--- src/rtl/mult_div_seq.sv ---
// Sequential signed 32x32 multiply (radix-2 Booth) / divide (restoring on magnitudes)
// feeding the Hi/Lo registers; 32 iterations, then sign fix-up and a one-cycle done pulse.
module mult_div_seq (
    input  logic        clk,
    input  logic        reset,
    input  logic        start,
    input  logic        op,
    input  logic [31:0] a_in,
    input  logic [31:0] b_in,
    output logic [31:0] hi,
    output logic [31:0] lo,
    output logic        busy,
    output logic        done,
    output logic        div0
);

    typedef enum logic [2:0] {
        S_IDLE,
        S_MULT,
        S_DIV,
        S_FIX,
        S_DONE
    } state_t;

    state_t      state_q, state_d;
    logic [5:0]  cnt_q, cnt_d;
    logic [31:0] acc_q, acc_d;     // Booth accumulator / division remainder
    logic [31:0] q_q, q_d;         // Booth multiplier / dividend shifting into quotient
    logic        qm1_q, qm1_d;
    logic [31:0] m_q, m_d;         // multiplicand / divisor magnitude
    logic        op_q, op_d;
    logic        div0_q, div0_d;
    logic        quo_neg_q, quo_neg_d;
    logic        rem_neg_q, rem_neg_d;
    logic [31:0] hi_q, hi_d;
    logic [31:0] lo_q, lo_d;

    logic [31:0] a_mag, b_mag;
    logic [32:0] booth_sum;
    logic [32:0] shifted;
    logic [31:0] trial_diff;
    logic        trial_ge;

    // Datapath helpers, shared by the FSM below.
    always_comb begin
        a_mag = a_in[31] ? (~a_in + 32'd1) : a_in;
        b_mag = b_in[31] ? (~b_in + 32'd1) : b_in;

        // The sum is taken one bit wider so a -2^31 multiplicand cannot overflow
        // before the arithmetic shift brings it back into 32 bits.
        case ({q_q[0], qm1_q})
            2'b01:   booth_sum = {acc_q[31], acc_q} + {m_q[31], m_q};
            2'b10:   booth_sum = {acc_q[31], acc_q} - {m_q[31], m_q};
            default: booth_sum = {acc_q[31], acc_q};
        endcase

        shifted    = {acc_q, q_q[31]};
        trial_ge   = (shifted >= {1'b0, m_q});
        trial_diff = shifted[31:0] - m_q;
    end

    // NOTE: every signal assigned here gets a default first, so no path can infer a latch.
    always_comb begin
        state_d   = state_q;
        cnt_d     = cnt_q;
        acc_d     = acc_q;
        q_d       = q_q;
        qm1_d     = qm1_q;
        m_d       = m_q;
        op_d      = op_q;
        div0_d    = div0_q;
        quo_neg_d = quo_neg_q;
        rem_neg_d = rem_neg_q;
        hi_d      = hi_q;
        lo_d      = lo_q;

        unique case (state_q)
            S_IDLE: begin
                if (start) begin
                    op_d   = op;
                    cnt_d  = 6'd32;
                    acc_d  = 32'd0;
                    qm1_d  = 1'b0;
                    div0_d = 1'b0;
                    if (op) begin
                        q_d       = a_mag;
                        m_d       = b_mag;
                        quo_neg_d = a_in[31] ^ b_in[31];
                        rem_neg_d = a_in[31];
                        // Divide-by-zero skips the iterations but still spends one
                        // cycle in FIX, which leaves hi/lo untouched.
                        if (b_in == 32'd0) begin
                            div0_d  = 1'b1;
                            state_d = S_FIX;
                        end else begin
                            state_d = S_DIV;
                        end
                    end else begin
                        q_d     = b_in;
                        m_d     = a_in;
                        state_d = S_MULT;
                    end
                end
            end

            S_MULT: begin
                acc_d = booth_sum[32:1];
                q_d   = {booth_sum[0], q_q[31:1]};
                qm1_d = q_q[0];
                cnt_d = cnt_q - 6'd1;
                if (cnt_q == 6'd1) begin
                    state_d = S_FIX;
                end
            end

            S_DIV: begin
                if (trial_ge) begin
                    acc_d = trial_diff;
                    q_d   = {q_q[30:0], 1'b1};
                end else begin
                    acc_d = shifted[31:0];
                    q_d   = {q_q[30:0], 1'b0};
                end
                cnt_d = cnt_q - 6'd1;
                if (cnt_q == 6'd1) begin
                    state_d = S_FIX;
                end
            end

            S_FIX: begin
                if (!div0_q) begin
                    if (op_q) begin
                        lo_d = quo_neg_q ? (~q_q + 32'd1) : q_q;
                        hi_d = rem_neg_q ? (~acc_q + 32'd1) : acc_q;
                    end else begin
                        hi_d = acc_q;
                        lo_d = q_q;
                    end
                end
                state_d = S_DONE;
            end

            S_DONE: begin
                state_d = S_IDLE;
            end

            default: begin
                state_d = S_IDLE;
            end
        endcase
    end

    // NOTE: sequential state uses non-blocking assignments so every flop samples pre-edge values.
    always_ff @(posedge clk or negedge reset) begin
        if (!reset) begin
            state_q   <= S_IDLE;
            cnt_q     <= 6'd0;
            acc_q     <= 32'd0;
            q_q       <= 32'd0;
            qm1_q     <= 1'b0;
            m_q       <= 32'd0;
            op_q      <= 1'b0;
            div0_q    <= 1'b0;
            quo_neg_q <= 1'b0;
            rem_neg_q <= 1'b0;
            hi_q      <= 32'd0;
            lo_q      <= 32'd0;
        end else begin
            state_q   <= state_d;
            cnt_q     <= cnt_d;
            acc_q     <= acc_d;
            q_q       <= q_d;
            qm1_q     <= qm1_d;
            m_q       <= m_d;
            op_q      <= op_d;
            div0_q    <= div0_d;
            quo_neg_q <= quo_neg_d;
            rem_neg_q <= rem_neg_d;
            hi_q      <= hi_d;
            lo_q      <= lo_d;
        end
    end

    assign hi   = hi_q;
    assign lo   = lo_q;
    assign busy = (state_q != S_IDLE);
    assign done = (state_q == S_DONE);
    assign div0 = (state_q == S_DONE) && div0_q;

endmodule
--- config.mk ---
export PLATFORM = ihp-sg13g2
export DESIGN_NAME = mult_div_seq
export DESIGN_NICKNAME = d
export VERILOG_FILES = /design/src/rtl/mult_div_seq.sv
export SDC_FILE = /design/constraint.sdc
export NUM_CORES = 1
export LEC_CHECK = 0
export BUFFER_PORTS_ARGS = -buffer_cell sg13g2_buf_1
export CAP_MARGIN = 20
export CELL_PAD_IN_SITES_DETAIL_PLACEMENT = 1
export CELL_PAD_IN_SITES_GLOBAL_PLACEMENT = 1
export CORE_MARGIN = 20
export CORE_UTILIZATION = 48
export CTS_CLUSTER_SIZE = 8
export DETAILED_ROUTE_END_ITERATION = 10
export GPL_TIMING_DRIVEN = 0
export PLACE_DENSITY_LB_ADDON = 0.1
export SYNTH_ARGS = -nofsm -noshare
export SYNTH_HDL_FRONTEND = slang
export SYNTH_SLANG_ARGS = --single-unit
--- constraint.sdc ---
create_clock -name clk -period 3.6 [get_ports clk]
set_input_delay 0.18 -clock clk [delete_from_list [all_inputs] [get_ports clk]]
set_output_delay 0.18 -clock clk [all_outputs]
set_load 0.03 [all_outputs]
==> metrics.txt, run 1 <==
# TYPE chip_impl_metric gauge
chip_impl_metric{name="num_antenna_cells",unit=""} 0
chip_impl_info{name="synth_top_flop_cell",value="sg13g2_dfrbpq_1"} 1
chip_impl_metric{name="post_route_cells_drive_above_1_share",unit="%"} 7.96
chip_impl_info{name="criticalPathCategory",value="flop to flop"} 1
chip_impl_metric{name="fin_ws",unit="ns"} -0.0508
chip_impl_info{name="tritoncts",value="done"} 1
chip_impl_info{name="failing_checks",value="fanout limit, setup timing"} 1
chip_impl_metric{name="via_count",unit=""} 17382
chip_impl_metric{name="first_pass_grt_wire_length",unit="um"} 129000
chip_impl_metric{name="wire_per_inst",unit="um"} 33.8
chip_impl_metric{name="multi_input_area",unit="mm2"} 0.0170
chip_impl_metric{name="dieArea",unit="mm2"} 0.0799
chip_impl_metric{name="drc",unit=""} 0
chip_impl_metric{name="post_synthesis_net_count",unit=""} 2271
chip_impl_metric{name="antenna_violations_before_repair",unit=""} 0
chip_impl_info{name="worst_path_dominant_cell_family",value="compound AO/OA/AOI/OAI gates"} 1
chip_impl_metric{name="die-width",unit="um"} 283
chip_impl_metric{name="clkTransAtPathRegs",unit="ns"} 0.04
chip_impl_metric{name="ys_seq_area_share",unit="%"} 30.2
chip_impl_info{name="rsz0062_at_grt",value="yes"} 1
chip_impl_metric{name="cts.htree.levels",unit=""} 5
chip_impl_metric{name="dpl_cell_area",unit="mm2"} 0.0302
chip_impl_metric{name="pin_count_of_the_biggest_net_entering_global_routing",unit=""} 17
chip_impl_metric{name="fmax",unit="MHz"} 274
chip_impl_metric{name="timing.max_slew.rel_slack",unit="%"} 83.5
chip_impl_metric{name="drt_pass_1_iters",unit=""} 4
chip_impl_metric{name="dieHeight",unit="um"} 283
chip_impl_metric{name="coreArea",unit="mm2"} 0.0577
chip_impl_metric{name="setup_viol",unit=""} 2
chip_impl_metric{name="nNetsFinal",unit=""} 2645
chip_impl_metric{name="arrival",unit="ns"} 3.90
chip_impl_metric{name="netlist_area",unit="mm2"} 0.0283
chip_impl_metric{name="worst-endpoint-required",unit="ns"} 3.85
chip_impl_info{name="clk_root_buffer_cell",value="sg13g2_buf_8"} 1
chip_impl_info{name="min-delay-path-class",value="input pin to flop"} 1
chip_impl_metric{name="final_util",unit="%"} 56.6
chip_impl_metric{name="dr.first_iter.drc_count",unit=""} 1176
chip_impl_metric{name="max_cap_violations",unit=""} 0
chip_impl_metric{name="cp_num_buf_inv",unit=""} 8
chip_impl_metric{name="yosysWarningCount",unit=""} 1
chip_impl_info{name="critical-path-slowest-cell",value="sg13g2_a221oi_1"} 1
chip_impl_metric{name="clkSinkCount",unit=""} 174
chip_impl_metric{name="final_hold_viol_count",unit=""} 0
chip_impl_metric{name="syn2layout_area_growth",unit="%"} 15.6
chip_impl_metric{name="synth_top_area_share",unit="%"} 30.2
chip_impl_metric{name="routabilityCongestion",unit=""} 0.538
chip_impl_metric{name="final_max_slew_viol_count",unit=""} 0
chip_impl_metric{name="sequential_cell_area",unit="mm2"} 0.00853
chip_impl_info{name="yosys-top-cells-area",value="sg13g2_dfrbpq_1 (30%), sg13g2_xnor2_1 (9.0%), sg13g2_o21ai_1 (8.0%)"} 1
chip_impl_metric{name="post-route-min-period",unit="ns"} 3.65
chip_impl_metric{name="fp-row-count",unit=""} 63
chip_impl_metric{name="tightest_slew",unit="ns"} 0.414
chip_impl_metric{name="final.setup_skew",unit="ns"} 0.0161
chip_impl_info{name="timing.critical_path.from_type",value="flop"} 1
chip_impl_metric{name="cts_inserted_buffers",unit=""} 49
chip_impl_metric{name="grt_pass1_vias",unit=""} 17025
chip_impl_metric{name="globalRouteTotalUtil",unit="%"} 14.0
chip_impl_metric{name="netlist_instances",unit=""} 2203
chip_impl_metric{name="leakage",unit="nW"} 1460
chip_impl_info{name="synthDominantAreaCellType",value="sg13g2_dfrbpq_1"} 1
chip_impl_info{name="setup.worst_path.end_class",value="flop"} 1
chip_impl_metric{name="totalWireLength",unit="um"} 87400
chip_impl_metric{name="filler_cell_count_in_the_final_layout",unit=""} 4272
chip_impl_metric{name="synth.ff_latch_count",unit=""} 174
chip_impl_metric{name="yosys.cell_types.count",unit=""} 34
chip_impl_metric{name="floorplan.initialDensity",unit="%"} 49.0
chip_impl_metric{name="clock_path_buffers",unit=""} 3
chip_impl_metric{name="average_size_of_a_mapped_cell",unit="um2"} 12.8
chip_impl_metric{name="drtAntennaViolNets",unit=""} 0
chip_impl_metric{name="top_level_ports",unit=""} 135
chip_impl_metric{name="r2r_slack",unit="ns"} -0.05
chip_impl_metric{name="path_max_fanout",unit=""} 7
chip_impl_metric{name="drt-vias-per-instance",unit=""} 6.71
chip_impl_metric{name="fin_area",unit="mm2"} 0.0327
chip_impl_metric{name="grt.overflow.total",unit=""} 0
chip_impl_metric{name="worst_path_largest_cell_delay",unit="ns"} 0.27
chip_impl_metric{name="power.ir.vdd_worst",unit="uV"} 15800
chip_impl_metric{name="num_tap_cells",unit=""} 0
chip_impl_info{name="status",value="finished, violations left"} 1
chip_impl_metric{name="post-route-period-util",unit="%"} 101
chip_impl_metric{name="worstSkewPairLatency",unit="ns"} 0.39
chip_impl_metric{name="hpwl",unit="um"} 70300
chip_impl_metric{name="pwr_density_cell",unit="mW/mm2"} 452
chip_impl_metric{name="fanout_violations",unit=""} 1
chip_impl_metric{name="timing.setup.tns",unit="ns"} -0.0962
chip_impl_metric{name="numPortBuffers",unit=""} 101
area by class of cell:
class | instances | area share [%]
multi-input combinational | 1661 | 52.1
sequential | 174 | 26.1
timing repair buffer | 326 | 8.02
buffer | 297 | 7.83
clock buffer | 49 | 4.60
inverter | 68 | 1.14
clock inverter | 14 | 0.233
cell usage after synthesis (2+ instances only):
cell	number
sg13g2_a21o_1	23
sg13g2_a21oi_1	173
sg13g2_a221oi_1	68
sg13g2_a22oi_1	54
sg13g2_and2_1	38
sg13g2_and3_1	9
sg13g2_and4_1	4
sg13g2_buf_1	226
sg13g2_buf_2	45
sg13g2_buf_4	28
sg13g2_dfrbpq_1	174
sg13g2_inv_1	68
sg13g2_mux2_1	12
sg13g2_nand2_1	211
sg13g2_nand2_2	2
sg13g2_nand2b_1	39
sg13g2_nand3_1	31
sg13g2_nand3b_1	17
sg13g2_nand4_1	24
sg13g2_nor2_1	258
sg13g2_nor2b_1	28
sg13g2_nor2b_2	3
sg13g2_nor3_1	63
sg13g2_nor3_2	17
sg13g2_nor4_1	16
sg13g2_nor4_2	11
sg13g2_o21ai_1	248
sg13g2_or2_1	21
sg13g2_or3_1	14
sg13g2_or4_1	13
sg13g2_xnor2_1	175
sg13g2_xor2_1	88
routing by layer:
| metal | up-vias | wire length, um | GRT usage, % |
|---|---|---|---|
| Metal5 | - | 35 | 0 |
| Metal4 | 4 | 5220 | 0.532 |
| Metal3 | 652 | 37400 | 21.3 |
| Metal2 | 8419 | 44800 | 35.8 |
| Metal1 | 8307 | - | - |
cells in the final DEF, fill, tap and decap left out, types with 21 or more instances in the layout:
cell type / n
sg13g2_buf_1: 520
sg13g2_nor2_1: 257
sg13g2_o21ai_1: 248
sg13g2_nand2_1: 210
sg13g2_xnor2_1: 175
sg13g2_dfrbpq_1: 173
sg13g2_a21oi_1: 168
sg13g2_xor2_1: 88
sg13g2_inv_1: 81
sg13g2_a221oi_1: 68
sg13g2_buf_2: 57
sg13g2_nor3_1: 56
sg13g2_a22oi_1: 54
sg13g2_buf_8: 44
sg13g2_and2_1: 38
sg13g2_nand2b_1: 38
sg13g2_buf_4: 31
sg13g2_nand3_1: 31
sg13g2_nor2b_1: 27
sg13g2_nor3_2: 24
sg13g2_nand4_1: 24
sg13g2_a21o_1: 23
sg13g2_or2_1: 21
worst reg2reg max path, stage by stage (launching register included):
cell and delay (ns):
sg13g2_dfrbpq_1 0.18, sg13g2_buf_8 0.08, sg13g2_or4_1 0.22, sg13g2_buf_8 0.10, sg13g2_buf_16 0.07, sg13g2_buf_16 0.07, sg13g2_a21o_1 0.11, sg13g2_a21o_1 0.12
sg13g2_a221oi_1 0.17, sg13g2_nor3_1 0.09, sg13g2_a221oi_1 0.26, sg13g2_o21ai_1 0.17, sg13g2_buf_4 0.11, sg13g2_a221oi_1 0.27, sg13g2_buf_4 0.20, sg13g2_nor3_2 0.04
sg13g2_or4_1 0.23, sg13g2_buf_8 0.09, sg13g2_nor4_2 0.13, sg13g2_buf_2 0.13, sg13g2_or3_1 0.12, sg13g2_nand3_1 0.09, sg13g2_a21oi_1 0.11, sg13g2_mux2_1 0.18
sg13g2_xnor2_1 0.10, sg13g2_o21ai_1 0.08
power breakdown:
group	switching, mW	internal [mW]
sequential	0.200	3.87
combinational	5.39	3.27
clock	0.705	1.33
total	6.29	8.47
flip-flops by register name, indices dropped and copies added, names as in the netlist:
| name | cells |
|---|---|
| op_q | 1 |
| acc_q | 32 |
| q_q | 32 |
| qm1_q | 1 |
| state_q | 3 |
| div0_q | 1 |
| cnt_q | 6 |
| quo_neg_q | 1 |
| rem_neg_q | 1 |
| lo | 32 |
| m_q | 32 |
| hi | 32 |
stage by stage:
| stage | worst slack, ns | hold WS (ns) | instances | power, mW |
|---|---|---|---|---|
| final | -0.0508 | 0.0504 | 2589 | 14.8 |
| after global routing | -0.177 | 0.0341 | 2589 | 15.7 |
| after CTS | 0.00190 | 0.0299 | 2551 | 14.3 |
| after detailed placement | -0.773 | 0.292 | 2472 | 12.1 |
| after global placement | -1.18 | 0.290 | 2304 | 11.5 |
| after floorplan | 0.637 | 0.271 | 2203 | 9.67 |
final timing paths:
| path | from | cells past startpoint | end |
|---|---|---|---|
| setup / recovery | m_q[3] | 25 | acc_q[29] |
| hold / removal | a_in[0] | 3 | m_q[0] |
| setup reg to reg | m_q[3] | 25 | acc_q[29] |
| hold reg to reg | hi[19] | 2 | hi[19] |
| max in group asynchronous | reset | 5 | hi[8] |
| min in group asynchronous | reset | 2 | m_q[14] |
kinds of logic (layout without fill, tap and decap cells):
kind of cell              Yosys count  count (layout)  synth area share, %
xor gates and xnor gates          263             263                 13.5
muxes                              12              12                0.770
AOI/OAI and AO/OA                 566             566                 20.1
and+or+nand+nor                   820             820                 25.4
buffers and inverters             368             754                 10.1
DFF                               174             174                 30.2
repair_timing:
action,4_1_cts,5_1_grt
pin swaps,18,45
hold buffers,0,0
setup endpoints to repair,25,36
gates resized for setup,29,44
setup buffers,16,41
No activity file was read; power rests on OpenSTA's default activity.
==> run 2: changes to the inputs <==
CELL_PAD_IN_SITES_GLOBAL_PLACEMENT = 2   (was 1)
CORE_UTILIZATION = 39   (was 48)
==> metrics.txt, run 2 (synthesis results as in run 1) <==
# TYPE chip_impl_metric gauge
chip_impl_metric{name="drtAntennaViolNets",unit=""} 0
chip_impl_metric{name="multi_input_area",unit="mm2"} 0.0170
chip_impl_metric{name="power.sequential.fraction",unit="%"} 27.5
chip_impl_metric{name="pwr_density_cell",unit="mW/mm2"} 452
chip_impl_metric{name="first_pass_grt_wire_length",unit="um"} 134000
chip_impl_metric{name="numPortBuffers",unit=""} 101
chip_impl_metric{name="final_util",unit="%"} 45.9
chip_impl_metric{name="top_level_ports",unit=""} 135
chip_impl_metric{name="final_max_slew_viol_count",unit=""} 0
chip_impl_metric{name="power.ir.vdd_worst",unit="uV"} 10500
chip_impl_metric{name="antenna_violations_before_repair",unit=""} 0
chip_impl_metric{name="clkSinkCount",unit=""} 174
chip_impl_metric{name="globalRouteTotalUtil",unit="%"} 12.4
chip_impl_metric{name="drc",unit=""} 0
chip_impl_info{name="layout.cells.most_common_list",value="sg13g2_buf_1 (531), sg13g2_nor2_1 (258), sg13g2_o21ai_1 (248)"} 1
chip_impl_info{name="layout.cells.most_common",value="sg13g2_buf_1"} 1
chip_impl_metric{name="post-route-period-util",unit="%"} 104
chip_impl_metric{name="die-width",unit="um"} 309
chip_impl_metric{name="final_hold_slack",unit="ns"} 0.0553
chip_impl_metric{name="dr.first_iter.drc_count",unit=""} 914
chip_impl_metric{name="floorplan.initialDensity",unit="%"} 39.8
chip_impl_metric{name="dieArea",unit="mm2"} 0.0956
chip_impl_metric{name="worst-endpoint-required",unit="ns"} 3.87
chip_impl_metric{name="fmax",unit="MHz"} 268
chip_impl_metric{name="via_count",unit=""} 16927
chip_impl_metric{name="path_max_fanout",unit=""} 5
chip_impl_metric{name="final_hold_viol_count",unit=""} 0
chip_impl_info{name="failing_checks",value="fanout limit, setup timing"} 1
chip_impl_metric{name="internal_power",unit="mW"} 8.45
chip_impl_metric{name="num_tap_cells",unit=""} 0
chip_impl_metric{name="sequential_cell_area",unit="mm2"} 0.00853
chip_impl_metric{name="max_cap_violations",unit=""} 0
chip_impl_metric{name="post_route_cells_drive_above_1_share",unit="%"} 7.82
chip_impl_metric{name="setup_viol",unit=""} 3
chip_impl_metric{name="grt.overflow.total",unit=""} 0
chip_impl_metric{name="worstHoldPathCells",unit=""} 3
chip_impl_metric{name="routabilityCongestion",unit=""} 0.526
chip_impl_metric{name="worstSkewPairLatency",unit="ns"} 0.40
chip_impl_metric{name="leakage",unit="nW"} 2310
chip_impl_info{name="setup.worst_path.end_class",value="flop"} 1
chip_impl_info{name="clk_root_buffer_cell",value="sg13g2_buf_8"} 1
chip_impl_metric{name="drt_pass_1_iters",unit=""} 4
chip_impl_metric{name="totalWireLength",unit="um"} 91000
chip_impl_metric{name="wire_per_inst",unit="um"} 35.1
chip_impl_metric{name="fp-row-count",unit=""} 70
chip_impl_metric{name="num_antenna_cells",unit=""} 0
chip_impl_metric{name="grt_pass1_vias",unit=""} 17432
chip_impl_info{name="rsz0062_at_grt",value="yes"} 1
chip_impl_metric{name="clkTransAtPathRegs",unit="ns"} 0.04
chip_impl_metric{name="cts.htree.levels",unit=""} 5
chip_impl_metric{name="final.setup_skew",unit="ns"} 0.0163
chip_impl_metric{name="dieHeight",unit="um"} 309
chip_impl_metric{name="coreArea",unit="mm2"} 0.0711
chip_impl_metric{name="pwr-share-clk",unit="%"} 14.0
chip_impl_metric{name="pin_count_of_the_biggest_net_entering_global_routing",unit=""} 17
chip_impl_metric{name="power.net_switching",unit="mW"} 6.32
chip_impl_metric{name="syn2layout_area_growth",unit="%"} 15.6
chip_impl_metric{name="arrival",unit="ns"} 4.01
chip_impl_metric{name="part_of_the_total_power_dissipated_in_combinational_logic",unit="%"} 58.4
chip_impl_info{name="min-delay-path-class",value="input pin to flop"} 1
chip_impl_info{name="status",value="finished, violations left"} 1
chip_impl_metric{name="nNetsFinal",unit=""} 2651
chip_impl_metric{name="fin_ws",unit="ns"} -0.133
chip_impl_metric{name="dpl_cell_area",unit="mm2"} 0.0302
chip_impl_info{name="tritoncts",value="done"} 1
chip_impl_metric{name="r2r_cells",unit=""} 24
chip_impl_info{name="timing.critical_path.from_type",value="flop"} 1
chip_impl_metric{name="filler_cell_count_in_the_final_layout",unit=""} 5310
chip_impl_metric{name="fanout_violations",unit=""} 1
chip_impl_metric{name="cts_inserted_buffers",unit=""} 49
chip_impl_metric{name="tightest_slew",unit="ns"} 0.448
chip_impl_metric{name="timing.max_slew.rel_slack",unit="%"} 82.1
chip_impl_metric{name="hpwl",unit="um"} 73000
chip_impl_metric{name="power.share.switching",unit="%"} 42.8
chip_impl_metric{name="clock_path_buffers",unit=""} 3
chip_impl_metric{name="drt-vias-per-instance",unit=""} 6.52
chip_impl_metric{name="post-route-min-period",unit="ns"} 3.73
chip_impl_metric{name="fin_area",unit="mm2"} 0.0327
chip_impl_info{name="criticalPathCategory",value="flop to flop"} 1
-- run 2: power groups by stage --
stage / registers [mW] / logic (mW) / clock network, mW
2_1_floorplan: 4.37 / 5.30 / 0
3_3_place_gp: 4.12 / 7.60 / 0
3_5_place_dp: 4.09 / 8.08 / 0
4_1_cts: 4.07 / 8.39 / 2.09
5_1_grt: 4.13 / 9.44 / 2.18
6_report: 4.07 / 8.64 / 2.07
-- run 2: through the flow --
stage               power [mW]  setup TNS (ns)  setup slack (ns)  cells
global placement          11.7         -213.70             -1.33   2304
CTS                       14.5        -0.00479          -0.00479   2572
global route              15.7           -1.46            -0.297   2595
detailed placement        12.2          -11.48            -0.884   2472
floorplan                 9.67               0             0.637   2203
finish                    14.8          -0.310            -0.133   2595
-- run 2: worst paths after layout --
kind / startpoint / to / slack (ns)
worst max-delay path: m_q[2] / acc_q[30] / -0.13
worst min-delay path: a_in[0] / m_q[0] / 0.06
worst max register to register: m_q[2] / acc_q[30] / -0.13
worst min register to register: quo_neg_q / quo_neg_q / 0.30
max in group asynchronous: reset / q_q[0] / 2.41
min in group asynchronous: reset / acc_q[29] / 0.48
-- run 2: final cells by class --
class / instances / area share, %
sequential: 174 / 26.1
multi-input combinational: 1661 / 52.2
timing repair buffer: 335 / 8.08
clock inverter: 14 / 0.233
inverter: 68 / 1.13
clock buffer: 49 / 4.60
buffer: 294 / 7.70
-- run 2: metal layers --
layer   wire, um  track usage (%)  up-vias
Metal2     47500             30.6     8261
Metal5         5                0        -
Metal3     40500             19.8      344
Metal1         -                -     8320
Metal4      2870            0.183        2
-- run 2: critical path, stage by stage (launching register included) --
cell,delay [ns]
sg13g2_dfrbpq_2,0.19
sg13g2_buf_8,0.08
sg13g2_or4_1,0.20
sg13g2_buf_8,0.09
sg13g2_buf_16,0.07
sg13g2_buf_16,0.07
sg13g2_a21o_1,0.12
sg13g2_a21o_1,0.12
sg13g2_a221oi_1,0.19
sg13g2_nor3_1,0.08
sg13g2_a221oi_1,0.27
sg13g2_o21ai_1,0.16
sg13g2_buf_4,0.12
sg13g2_a221oi_1,0.27
sg13g2_buf_4,0.20
sg13g2_nor3_2,0.04
sg13g2_or4_1,0.23
sg13g2_buf_8,0.09
sg13g2_nor4_2,0.24
sg13g2_nor3_2,0.10
sg13g2_nor3_2,0.14
sg13g2_a221oi_1,0.18
sg13g2_xnor2_1,0.15
sg13g2_mux2_1,0.15
sg13g2_nand3_1,0.07
-- run 2: repair_timing --
item	CTS	global route
hold buffers	0	0
cloned	0	0
gates resized for setup	41	33
pin swaps	24	36
endpoints found under the setup margin	27	36
setup buffers	37	30
